`config.mk`:
```
export PLATFORM = asap7
export DESIGN_NAME = nora_spi_master
export DESIGN_NICKNAME = d
export VERILOG_FILES = /design/src/rtl/nora_spi_master.sv
export SDC_FILE = /design/constraint.sdc
export NUM_CORES = 1
export LEC_CHECK = 0
export BUFFER_PORTS_ARGS = -buffer_cell BUFx3_ASAP7_75t_R
export CORE_MARGIN = 3
export CORE_UTILIZATION = 55
export CORNER = TC
export DETAILED_ROUTE_END_ITERATION = 12
export PLACE_DENSITY = 0.74
export SLEW_MARGIN = 20
export SYNTH_ARGS = -nofsm -noshare
export SYNTH_HDL_FRONTEND = slang
export SYNTH_SLANG_ARGS = --single-unit
```
`constraint.sdc`:
```
# times in ps, capacitances in fF
create_clock -name clk -period 370 [get_ports clk]
set_clock_uncertainty 20 [all_clocks]
set_input_delay 37 -clock clk [delete_from_list [all_inputs] [get_ports clk]]
set_output_delay 37 -clock clk [all_outputs]
set_load 2 [all_outputs]
```
`src/rtl/nora_spi_master.sv`:
```
// ----------------------------------------------------------------------------
// nora_spi_master
//   CPU-visible SPI master (mode 0, MSB first) behind the NORA I/O decoder.
//   Bytes written to DATA enter a TX FIFO and are shifted out on spi_sck /
//   spi_mosi. The bytes received on spi_miso are collected in an RX FIFO that
//   the CPU reads back through DATA.
//
//   Optional feature macro: SPI_LOOPBACK_EN
//     When defined, CTRL[6] (LOOP) is implemented. While LOOP=1 the shifter
//     samples its own spi_mosi and every chip select is held inactive.
//
// Parameters
//   FIFO_DEPTH : TX and RX FIFO depth in bytes (power of 2, 2..8)
//   NUM_CS     : number of active-low chip selects, spi_csn[0] = SPI flash
//
// Ports
//   clk      : system clock, rising edge
//   resetn   : asynchronous active-low reset
//   reg_sel  : 0=CTRL, 1=STAT, 2=DATA, 3=reserved
//   reg_wr   : one-cycle write strobe
//   reg_rd   : one-cycle read strobe (pops RX when reg_sel=DATA)
//   wdata    : write data
//   rdata    : read data, combinational from reg_sel and current state
//   spi_sck  : serial clock, idle low
//   spi_mosi : serial data out
//   spi_miso : serial data in
//   spi_csn  : active-low chip selects
// ----------------------------------------------------------------------------
module nora_spi_master #(
  parameter int FIFO_DEPTH = 4,
  parameter int NUM_CS     = 2
) (
  input  logic              clk,
  input  logic              resetn,
  input  logic [1:0]        reg_sel,
  input  logic              reg_wr,
  input  logic              reg_rd,
  input  logic [7:0]        wdata,
  output logic [7:0]        rdata,
  output logic              spi_sck,
  output logic              spi_mosi,
  input  logic              spi_miso,
  output logic [NUM_CS-1:0] spi_csn
);

  localparam int PTR_W = $clog2(FIFO_DEPTH);
  localparam int CNT_W = $clog2(FIFO_DEPTH) + 1;

  localparam logic [1:0] SEL_CTRL = 2'd0;
  localparam logic [1:0] SEL_STAT = 2'd1;
  localparam logic [1:0] SEL_DATA = 2'd2;

`ifdef SPI_LOOPBACK_EN
  localparam logic [7:0] CTRL_MASK = 8'h7F;
`else
  localparam logic [7:0] CTRL_MASK = 8'h3F;
`endif

  typedef enum logic [1:0] {
    ST_IDLE,
    ST_LOAD,
    ST_SHIFT,
    ST_DONE
  } state_t;

  // --------------------------------------------------------------------------
  // Register file decode
  // --------------------------------------------------------------------------
  logic       busy;
  logic       ctrl_wr;
  logic       stat_wr;
  logic       data_wr;
  logic       data_rd;
  logic [7:0] ctrl_reg;
  logic [2:0] target;
  logic [2:0] speed;
  logic       loop;
  logic       ovf_reg;

  assign ctrl_wr = reg_wr && (reg_sel == SEL_CTRL) && !busy;
  assign stat_wr = reg_wr && (reg_sel == SEL_STAT);
  assign data_wr = reg_wr && (reg_sel == SEL_DATA);
  assign data_rd = reg_rd && (reg_sel == SEL_DATA);

  assign target = ctrl_reg[2:0];
  assign speed  = ctrl_reg[5:3];

`ifdef SPI_LOOPBACK_EN
  assign loop = ctrl_reg[6];
`else
  assign loop = 1'b0;
`endif

  // The unimplemented bits are masked at write time so a readback is exact.
  always_ff @(posedge clk or negedge resetn) begin
    if (!resetn) begin
      ctrl_reg <= 8'h00;
    end else if (ctrl_wr) begin
      ctrl_reg <= wdata & CTRL_MASK;
    end
  end

  // Chip selects follow TARGET directly, so CS stays low across back-to-back
  // bytes; loopback forces every select inactive.
  generate
    for (genvar gi = 0; gi < NUM_CS; gi++) begin : g_csn
      localparam logic [2:0] CS_CODE = 3'(gi + 1);
      assign spi_csn[gi] = !((target == CS_CODE) && !loop);
    end
  endgenerate

  // --------------------------------------------------------------------------
  // TX FIFO
  // --------------------------------------------------------------------------
  logic [7:0]       tx_mem [FIFO_DEPTH];
  logic [PTR_W-1:0] tx_wr_ptr;
  logic [PTR_W-1:0] tx_rd_ptr;
  logic [CNT_W-1:0] tx_count;
  logic             tx_full;
  logic             tx_empty;
  logic             tx_push;
  logic             tx_pop;
  logic [7:0]       tx_head;

  state_t state_reg;
  state_t state_next;

  assign tx_full  = (tx_count == CNT_W'(FIFO_DEPTH));
  assign tx_empty = (tx_count == '0);
  assign tx_push  = data_wr && !tx_full;
  // LOAD is only entered with a non-empty TX FIFO.
  assign tx_pop   = (state_reg == ST_LOAD);
  assign tx_head  = tx_mem[tx_rd_ptr];

  always_ff @(posedge clk) begin
    if (tx_push) begin
      tx_mem[tx_wr_ptr] <= wdata;
    end
  end

  // Pointers are exactly clog2(FIFO_DEPTH) wide, so they wrap at FIFO_DEPTH.
  always_ff @(posedge clk or negedge resetn) begin
    if (!resetn) begin
      tx_wr_ptr <= '0;
      tx_rd_ptr <= '0;
      tx_count  <= '0;
    end else begin
      if (tx_push) tx_wr_ptr <= tx_wr_ptr + 1'b1;
      if (tx_pop)  tx_rd_ptr <= tx_rd_ptr + 1'b1;
      case ({tx_push, tx_pop})
        2'b10:   tx_count <= tx_count + 1'b1;
        2'b01:   tx_count <= tx_count - 1'b1;
        default: tx_count <= tx_count;
      endcase
    end
  end

  // --------------------------------------------------------------------------
  // RX FIFO
  // --------------------------------------------------------------------------
  logic [7:0]       rx_mem [FIFO_DEPTH];
  logic [PTR_W-1:0] rx_wr_ptr;
  logic [PTR_W-1:0] rx_rd_ptr;
  logic [CNT_W-1:0] rx_count;
  logic             rx_full;
  logic             rx_empty;
  logic             rx_pop;
  logic             rx_push_req;
  logic             rx_push;
  logic [7:0]       rx_shreg;
  logic [3:0]       rx_level;

  assign rx_full     = (rx_count == CNT_W'(FIFO_DEPTH));
  assign rx_empty    = (rx_count == '0);
  assign rx_pop      = data_rd && !rx_empty;
  assign rx_push_req = (state_reg == ST_DONE);
  // A pop in the same cycle frees the slot, so full+pop+push is accepted.
  assign rx_push     = rx_push_req && (!rx_full || rx_pop);
  assign rx_level    = 4'(rx_count);

  always_ff @(posedge clk) begin
    if (rx_push) begin
      rx_mem[rx_wr_ptr] <= rx_shreg;
    end
  end

  always_ff @(posedge clk or negedge resetn) begin
    if (!resetn) begin
      rx_wr_ptr <= '0;
      rx_rd_ptr <= '0;
      rx_count  <= '0;
    end else begin
      if (rx_push) rx_wr_ptr <= rx_wr_ptr + 1'b1;
      if (rx_pop)  rx_rd_ptr <= rx_rd_ptr + 1'b1;
      case ({rx_push, rx_pop})
        2'b10:   rx_count <= rx_count + 1'b1;
        2'b01:   rx_count <= rx_count - 1'b1;
        default: rx_count <= rx_count;
      endcase
    end
  end

  // Sticky overflow; a new overflow event beats a clear in the same cycle.
  always_ff @(posedge clk or negedge resetn) begin
    if (!resetn) begin
      ovf_reg <= 1'b0;
    end else if ((data_wr && tx_full) || (rx_push_req && rx_full && !rx_pop)) begin
      ovf_reg <= 1'b1;
    end else if (stat_wr) begin
      ovf_reg <= 1'b0;
    end
  end

  // --------------------------------------------------------------------------
  // Shift engine
  // --------------------------------------------------------------------------
  logic [6:0] div_reg;
  logic [6:0] div_next;
  logic [3:0] edge_reg;
  logic [3:0] edge_next;
  logic       sck_reg;
  logic       sck_next;
  logic [7:0] tx_shreg;
  logic [7:0] tx_shreg_next;
  logic [7:0] rx_shreg_next;
  logic [6:0] div_last;
  logic       sample_bit;

  // Half-period of 2^SPEED cycles: the divider counts 0..2^SPEED-1.
  assign div_last   = 7'((8'd1 << speed) - 8'd1);
  // MOSI is the top bit of the TX shifter, so it changes only on LOAD or SCK fall.
  assign spi_mosi   = tx_shreg[7];
  assign spi_sck    = sck_reg;
  assign sample_bit = loop ? tx_shreg[7] : spi_miso;
  assign busy       = (state_reg != ST_IDLE) || !tx_empty;

  always_ff @(posedge clk or negedge resetn) begin
    if (!resetn) begin
      state_reg <= ST_IDLE;
      div_reg   <= '0;
      edge_reg  <= '0;
      sck_reg   <= 1'b0;
      tx_shreg  <= 8'h00;
      rx_shreg  <= 8'h00;
    end else begin
      state_reg <= state_next;
      div_reg   <= div_next;
      edge_reg  <= edge_next;
      sck_reg   <= sck_next;
      tx_shreg  <= tx_shreg_next;
      rx_shreg  <= rx_shreg_next;
    end
  end

  always_comb begin
    state_next    = state_reg;
    div_next      = div_reg;
    edge_next     = edge_reg;
    sck_next      = sck_reg;
    tx_shreg_next = tx_shreg;
    rx_shreg_next = rx_shreg;
    case (state_reg)
      ST_IDLE: begin
        if (!tx_empty) state_next = ST_LOAD;
      end
      ST_LOAD: begin
        tx_shreg_next = tx_head;
        rx_shreg_next = 8'h00;
        div_next      = '0;
        edge_next     = '0;
        sck_next      = 1'b0;
        state_next    = ST_SHIFT;
      end
      ST_SHIFT: begin
        if (div_reg == div_last) begin
          div_next  = '0;
          edge_next = edge_reg + 4'd1;
          if (!edge_reg[0]) begin
            // Odd (1st, 3rd, ...) edge: SCK rises, sample the input bit.
            sck_next      = 1'b1;
            rx_shreg_next = {rx_shreg[6:0], sample_bit};
          end else begin
            // Even edge: SCK falls, present the next bit.
            sck_next      = 1'b0;
            tx_shreg_next = {tx_shreg[6:0], 1'b0};
            if (edge_reg == 4'd15) state_next = ST_DONE;
          end
        end else begin
          div_next = div_reg + 7'd1;
        end
      end
      ST_DONE: begin
        state_next = tx_empty ? ST_IDLE : ST_LOAD;
      end
      default: begin
        state_next = ST_IDLE;
      end
    endcase
  end

  // --------------------------------------------------------------------------
  // Read mux
  // --------------------------------------------------------------------------
  always_comb begin
    rdata = 8'h00;
    case (reg_sel)
      SEL_CTRL: rdata = ctrl_reg;
      SEL_STAT: rdata = {busy, tx_full, rx_empty, ovf_reg, rx_level};
      SEL_DATA: rdata = rx_empty ? 8'h00 : rx_mem[rx_rd_ptr];
      default:  rdata = 8'h00;
    endcase
  end

endmodule

```
==> metrics.log, run 1 <==
[metrics] wire length of the first global-routing pass: 2720 um
[metrics] final worst-path cycle share: 101%
[metrics] crit end category: output pin
[metrics] number of buffers between clock root and the deepest sink: 2
[metrics] clock insertion delay at the later pin of the skew report: 86 ps
[metrics] standard cell with the maximum stage delay on the critical path: DFFASRHQNx1_ASAP7_75t_R
[metrics] I/O pins: 27
[metrics] leading post-synthesis cells by cell area: DFFASRHQNx1_ASAP7_75t_R, DFFHQNx1_ASAP7_75t_R, NAND2x1_ASAP7_75t_R, OA21x2_ASAP7_75t_R, AO21x1_ASAP7_75t_R
[metrics] Setup CP Type: reg -> out
[metrics] count of cell instances traversed by the critical path: 7
[metrics] result of the run: finished, violations left
[metrics] Worst Path Required: 313 ps
[metrics] startpoint of the worst register-to-register path: ctrl_reg[4]
[metrics] DR DRC count: 0
[metrics] RSZ-0062 raised after global routing: yes
[metrics] clock slew at the register clock pins of the worst setup and hold paths: 14 ps
[metrics] Vert. Die Dim: 18.5 um
[metrics] number of global-route vias before repair: 5612
[metrics] Worst Max-Slew Pin Slew: 238 ps
[metrics] Iter 0 DRT Violations: 196
[metrics] Finish-stage setup viols: 3
[metrics] Crit path arrival time: 317 ps
[metrics] Chip Width: 18.5 um
[metrics] level count of the clock H-tree: 4
[metrics] number of sinks driven by the clock tree: 114
[metrics] per-instance average area after synthesis: 0.136 sq um
[metrics] maximum single-stage delay on the critical path: 59 ps
[metrics] Top Registers: rx_mem: 32 flops, tx_mem: 32 flops
[metrics] library cell occupying the most area in the post-synthesis netlist: DFFASRHQNx1_ASAP7_75t_R
[metrics] standard-cell row count: 45
[metrics] Initial Utilization: 57.0%
[metrics] smallest hold slack: -1.51 ps
[metrics] violations in the final reports: negative hold slack, negative setup slack
[metrics] top cell type's share of synthesized area: 22.0%
[metrics] fraction of the yosys area taken by sequential cells: 43.6%
[metrics] Primary FF master, synth: DFFHQNx1_ASAP7_75t_R
[metrics] synthesized netlist cell count: 634
[metrics] critical path launch point type: flop
[metrics] First-pass DRT Iterations: 4
[metrics] die outline area: 343 sq um
[metrics] cell chosen for the clock root: BUFx4_ASAP7_75t_R
[metrics] routed via count divided by cell count: 7.07
[metrics] max-cap violations: 0
[metrics] worst reg2reg setup slack: 25 ps
[metrics] type of the tightest min-delay check: in -> async
[metrics] final weighted congestion in routability-driven placement: 0.570
[metrics] number of CTS-inserted buffers: 17
[metrics] final routed wirelength across all metal layers: 1700 um
[metrics] Placed Instance Area: 91.9 sq um
[metrics] largest net degree at the start of global routing: 51
[metrics] Worst slew margin: 25.7%
[metrics] Filler Cell Count: 799
[metrics] worst vdd ir: 3.61 mV
[metrics] Crit path buffers/inverters: 2
[metrics] share of cells above drive strength 1: 36.6%
[metrics] CTS tree: done
[metrics] Post-DRT Antenna Nets: 0
[metrics] list of cells traversed by the critical path: BUFx3 -> NAND2x1 -> OA211x2 -> OA211x2 -> OA21x2 -> AO21x1 -> BUFx3
[metrics] Final Net Count: 775
[metrics] final critical-path setup slack: -4.42 ps
[metrics] Ys Warns: 1
[metrics] Synth top cells by count: NAND2x1_ASAP7_75t_R, DFFHQNx1_ASAP7_75t_R, AO21x1_ASAP7_75t_R, INVx1_ASAP7_75t_R, OA21x2_ASAP7_75t_R
[metrics] power density cells: 12900 mW/mm^2
[metrics] mapped cell area: 86.3 sq um
[metrics] number of antenna diodes: 0
[metrics] most common cell in the synthesized netlist: NAND2x1_ASAP7_75t_R
[metrics] post-synthesis register bit count: 114
[metrics] I/O Buffers: 26
[metrics] sum of overflow across all layers after global routing: 0
[metrics] number of hold violations in the final report: 2
[metrics] crit path max fanout: 6
[metrics] area added between synthesis and finish: 17.5%
[metrics] post-detail-place hpwl: 1230 um
[metrics] final critical delay including setup and external delays: 374 ps
[metrics] worst reg2reg path depth: 5
[metrics] maximum frequency from static timing analysis: 2670 MHz
[metrics] via count: 6098
[metrics] global-route total usage across every layer: 6.05%
[metrics] library cells used by synthesis: 38
[metrics] core region area: 152 sq um
[metrics] routed length per instance: 1.96 um
[metrics] final instance area: 101 sq um
[metrics] core utilization of the finished layout: 66.9%
[metrics] final-report max-slew violation count: 0
[metrics] share of flip-flops with an asynchronous set or reset after synthesis: 43.9%
[metrics] capture instance of the worst register-to-register path: tx_shreg[0]
[metrics] Static Leakage: 0.0931 uW
[metrics] crit-path leading delay family: compound AO/OA/AOI/OAI gates
[cell families after synthesis]
group           share of synthesized area (%)
simple gates                             21.3
buf+inv                                  6.84
xor+xnor                                 3.36
compound gates                           24.9
flops                                    43.6
other cells                            0.0507
[per-layer routing]
layer	global-route usage, %	routed length [um]
M2	14.7	704
M3	11.3	798
M4	1.77	159
M5	1.63	33
M6	0	0
M7	0	0
[cell usage in the layout, fill, tap and decap left out, types with 7 or more instances in the layout]
cell,instances
OA211x2_ASAP7_75t_R,22
AOI21x1_ASAP7_75t_R,19
BUFx3_ASAP7_75t_R,53
NOR2x1_ASAP7_75t_R,23
XNOR2x2_ASAP7_75t_R,15
AO222x2_ASAP7_75t_R,7
AO21x1_ASAP7_75t_R,61
OR4x1_ASAP7_75t_R,12
DFFASRHQNx1_ASAP7_75t_R,50
TIEHIx1_ASAP7_75t_R,50
AO21x2_ASAP7_75t_R,8
OR3x1_ASAP7_75t_R,13
AO32x1_ASAP7_75t_R,7
AND2x2_ASAP7_75t_R,36
OA21x2_ASAP7_75t_R,54
BUFx2_ASAP7_75t_R,44
BUFx10_ASAP7_75t_R,17
AND3x1_ASAP7_75t_R,31
NAND2x1_ASAP7_75t_R,65
AOI22x1_ASAP7_75t_R,7
AND4x1_ASAP7_75t_R,11
INVx1_ASAP7_75t_R,58
DFFHQNx1_ASAP7_75t_R,64
[area by class of cell]
type	count	area [sq um]	area share, %
inverters	59	2.60	2.56
tie cells	50	2.19	2.16
flip-flops and latches	114	37.6	37.1
well taps	90	2.62	2.59
repair buffers	98	8.06	7.95
clock buffers	27	5.19	5.12
clock inverters	5	0.408	0.402
multi-input cells	420	42.7	42.1
[where the power goes]
| group | leakage (uW) | internal [uW] | switching [uW] | total, uW |
|---|---|---|---|---|
| clock network | 0.00805 | 290 | 153 | 443 |
| registers | 0.0231 | 456 | 57.6 | 513 |
| logic | 0.0619 | 214 | 142 | 356 |
| total | 0.0931 | 959 | 352 | 1310 |
[worst max-delay path by stage]
stage,start,endpoint,slack (ps)
6_report,rx_rd_ptr[0],rdata[2],-4
5_1_grt,rx_rd_ptr[0],rdata[2],-16
4_1_cts,rx_rd_ptr[0],rdata[2],-2
3_5_place_dp,ctrl_reg[4],tx_shreg[6],31
3_3_place_gp,ctrl_reg[4],tx_shreg[6],36
2_1_floorplan,div_reg[6],tx_shreg[6],55
[what timing repair did]
| action | in CTS | in global routing |
|---|---|---|
| endpoints found under the hold margin | 91 | 0 |
| setup buffers | 6 | 1 |
| endpoints found under the setup margin | 8 | 8 |
| cloned | 0 | 1 |
| hold buffers | 43 | 0 |
| gates resized for setup | 1 | 3 |
[metrics by stage]
| stage | setup TNS (ps) | setup slack, ps | power (uW) | std cells | hold slack (ps) |
|---|---|---|---|---|---|
| 2_1_floorplan | 0 | 55.3 | 788 | 683 | -4.16 |
| 3_3_place_gp | 0 | 35.8 | 837 | 780 | 33.6 |
| 3_5_place_dp | 0 | 31.0 | 841 | 780 | 34.4 |
| 4_1_cts | -2.25 | -2.25 | 1310 | 861 | 5.34 |
| 5_1_grt | -57.3 | -15.8 | 1350 | 863 | 3.56 |
| 6_report | -7.58 | -4.42 | 1310 | 863 | -1.51 |
[tightest hold or removal path, cell delays in order]
cell and delay [ps]:
BUFx2_ASAP7_75t_R 13, BUFx3_ASAP7_75t_R 14, BUFx2_ASAP7_75t_R 84
Power figures use the tool's default switching activity.
==> run 2, diff against run 1 <==
--- a/config.mk
+++ b/config.mk
@@ -7,10 +7,11 @@
 export LEC_CHECK = 0
 export BUFFER_PORTS_ARGS = -buffer_cell BUFx3_ASAP7_75t_R
 export CORE_MARGIN = 3
-export CORE_UTILIZATION = 55
+export CORE_UTILIZATION = 50
 export CORNER = TC
 export DETAILED_ROUTE_END_ITERATION = 12
-export PLACE_DENSITY = 0.74
+export PLACE_DENSITY = 0.69
+export RECOVER_POWER = 100
 export SLEW_MARGIN = 20
 export SYNTH_ARGS = -nofsm -noshare
 export SYNTH_HDL_FRONTEND = slang
==> run 2 against run 1 <==
The flow finishes with violations (negative setup slack). Flip-flop and latch count unchanged. Highest routed layer unchanged. Non-clock buffer count decreased by 6. Clock power increased by 13%. Global-route usage decreased by 0.17 points. Critical path depth unchanged. Sequential power about the same. Count of clock-buffer cells in the layout increased by 1. Wire length increased by 3.9%.
==> metrics.log, run 2 (synthesis gave the netlist of run 1 again) <==
[metrics] result of the run: finished, violations left (unchanged)
[metrics] violations in the final reports: negative setup slack (was negative hold slack, negative setup slack)
[metrics] Worst Path Required: 313 ps (about the same)
[metrics] final routed wirelength across all metal layers: 1760 um (was 1700 um)
[metrics] final critical-path setup slack: -8.44 ps (was -4.42 ps)
[metrics] post-detail-place hpwl: 1260 um (was 1230 um)
[metrics] maximum frequency from static timing analysis: 2640 MHz (was 2670 MHz)
[metrics] sum of overflow across all layers after global routing: 0 (unchanged)
[metrics] cell chosen for the clock root: BUFx4_ASAP7_75t_R (unchanged)
[metrics] crit path max fanout: 6 (unchanged)
[metrics] smallest hold slack: 1.55 ps (was -1.51 ps)
[metrics] CTS tree: done (unchanged)
[metrics] Filler Cell Count: 825 (was 799)
[metrics] DR DRC count: 0 (unchanged)
[metrics] I/O pins: 27 (unchanged)
[metrics] routed length per instance: 2.05 um (was 1.96 um)
[metrics] Worst slew margin: 28.4% (was 25.7%)
[metrics] Chip Width: 19.1 um (was 18.5 um)
[metrics] RSZ-0062 raised after global routing: yes (unchanged)
[metrics] final weighted congestion in routability-driven placement: 0.586 (was 0.570)
[metrics] Static Leakage: 0.0928 uW (was 0.0931 uW)
[metrics] Top Registers: rx_mem: 32 flops, tx_mem: 32 flops (unchanged)
[metrics] standard-cell row count: 47 (was 45)
[metrics] DR WL M4: 157 um (was 159 um)
[metrics] Vert. Die Dim: 19.1 um (was 18.5 um)
[metrics] final critical delay including setup and external delays: 378 ps (was 374 ps)
[metrics] routed length on M2: 750 um (was 704 um)
[metrics] Worst Max-Slew Pin Slew: 229 ps (was 238 ps)
[metrics] Placed Instance Area: 92.0 sq um (was 91.9 sq um)
[metrics] Post-DRT Antenna Nets: 0 (unchanged)
[metrics] Crit path arrival time: 321 ps (was 317 ps)
[metrics] # resized after CTS: 0 (was 1)
[metrics] type of the tightest min-delay check: in -> async (unchanged)
[metrics] most common cell after layout, fill and taps aside: NAND2x1_ASAP7_75t_R (unchanged)
[metrics] power density cells: 13400 mW/mm^2 (was 12900 mW/mm^2)
[metrics] final-report max-slew violation count: 0 (unchanged)
[metrics] global-route total usage across every layer: 5.88% (was 6.05%)
[metrics] area added between synthesis and finish: 17.6% (was 17.5%)
[metrics] First-pass DRT Iterations: 4 (unchanged)
[metrics] number of buffers between clock root and the deepest sink: 2 (unchanged)
[metrics] total design power: 1360 uW (was 1310 uW)
[metrics] largest net degree at the start of global routing: 51 (unchanged)
[metrics] final worst-path cycle share: 102% (was 101%)
[metrics] sequential cell area: 37.6 sq um (unchanged)
[metrics] die outline area: 366 sq um (was 343 sq um)
[metrics] worst vdd ir: 4.23 mV (was 3.61 mV)
[metrics] Setup CP Type: reg -> out (unchanged)
[metrics] I/O Buffers: 26 (unchanged)
[metrics] share of cells above drive strength 1: 36.0% (was 36.6%)
[metrics] number of CTS-inserted buffers: 17 (unchanged)
[metrics] wire length of the first global-routing pass: 2820 um (was 2720 um)
[metrics] core region area: 166 sq um (was 152 sq um)
[metrics] clock insertion delay at the later pin of the skew report: 84 ps (was 86 ps)
[metrics] final instance area: 101 sq um (about the same)
[metrics] worst setup timing slack at the placement stage: 31.5 ps (was 31.0 ps)
[metrics] Initial Utilization: 52.0% (was 57.0%)
[metrics] Iter 0 DRT Violations: 116 (was 196)
[metrics] core utilization of the finished layout: 61.2% (was 66.9%)
[metrics] level count of the clock H-tree: 4 (unchanged)
[metrics] critical path launch point type: flop (unchanged)
[metrics] commonest cells after routing, fill and taps aside: NAND2x1_ASAP7_75t_R, DFFHQNx1_ASAP7_75t_R, AO21x1_ASAP7_75t_R, BUFx2_ASAP7_75t_R, INVx1_ASAP7_75t_R (was NAND2x1_ASAP7_75t_R, DFFHQNx1_ASAP7_75t_R, AO21x1_ASAP7_75t_R, INVx1_ASAP7_75t_R, OA21x2_ASAP7_75t_R)
[metrics] via count: 6183 (was 6098)
[metrics] Detail Route M3 WL: 815 um (was 798 um)
[metrics] crit end category: output pin (unchanged)
[metrics] number of hold violations in the final report: 0 (was 2)
[metrics] routed via count divided by cell count: 7.19 (was 7.07)
[metrics] area occupied by multi-input gates: 42.7 sq um (unchanged)
[metrics] number of global-route vias before repair: 5623 (was 5612)
[metrics] number of sinks driven by the clock tree: 114 (unchanged)
[metrics] Finish-stage setup viols: 2 (was 3)
[metrics] number of antenna diodes: 0 (unchanged)
[metrics] max-cap violations: 0 (unchanged)
[metrics] Final Net Count: 769 (was 775)
[metrics] clock slew at the register clock pins of the worst setup and hold paths: 15 ps (was 14 ps)
## run 2: cell types whose count changed in the layout (fill, tap and decap cells not counted), sizes merged
cell / before / now
INV: 64 / 62
BUF: 125 / 120
## run 2: routing by layer
| layer | up-vias | share of wire [%] | global-route usage [%] |
|---|---|---|---|
| M1 | 2378 | - | - |
| M2 | 3422 | 43 | 14.2 |
| M3 | 341 | 46 | 11.0 |
| M4 | 42 | 8.9 | 2.04 |
| M5 | 0 | 2.1 | 1.48 |
| M6 | 0 | 0 | 0 |
| M7 | - | 0 | 0 |
## run 2: cell type report
class	instances	share of cell area (%)
sequential	114	37.1
tap	94	2.70
timing repair buffer	92	7.23
clock buffer	28	5.93
multi-input combinational	420	42.1
clock inverter	3	0.244
inverter	59	2.56
tie	50	2.15
## run 2: power by group
group | leakage (uW) | total [uW] | switching [uW] | internal (uW)
Combinational | 0.0604 | 345 | 141 | 203
Clock | 0.00934 | 501 | 159 | 342
Sequential | 0.0231 | 512 | 56.4 | 455
Total | 0.0928 | 1360 | 356 | 1000
## run 2: repair_timing
item,in CTS,in global routing
pin swaps,0,0
setup endpoints to repair,8,8
setup buffers,4,0
endpoints found under the hold margin,91,4
hold buffers,41,1
## run 2: worst paths after layout
kind | cells after the start | endpoint | from | slack [ps]
min in group clk | 5 | ovf_reg | reg_sel[1] | 7
max in group asynchronous | 3 | div_reg[5] | resetn | 268
min | 3 | tx_wr_ptr[1] | resetn | 2
max | 7 | rdata[2] | rx_rd_ptr[0] | -8
min reg2reg | 1 | rx_mem[0][7] | rx_mem[0][7] | 34
max reg2reg | 8 | rx_shreg[0] | ctrl_reg[5] | 14
## run 2: worst max-delay path, cell delays in order (launching register included)
cell	delay [ps]
DFFASRHQNx1_ASAP7_75t_R	68
BUFx6f_ASAP7_75t_R	26
NAND2x1_ASAP7_75t_R	8
OA211x2_ASAP7_75t_R	37
OA211x2_ASAP7_75t_R	33
OA21x2_ASAP7_75t_R	24
AO21x1_ASAP7_75t_R	22
BUFx3_ASAP7_75t_R	20
## run 2: through the flow
stage | setup TNS, ps | std cells
after floorplan | 0 | 683
after global placement | 0 | 783
after detailed placement | 0 | 783
after CTS | -12.0 | 859
after global routing | -53.8 | 860
final | -10.5 | 860
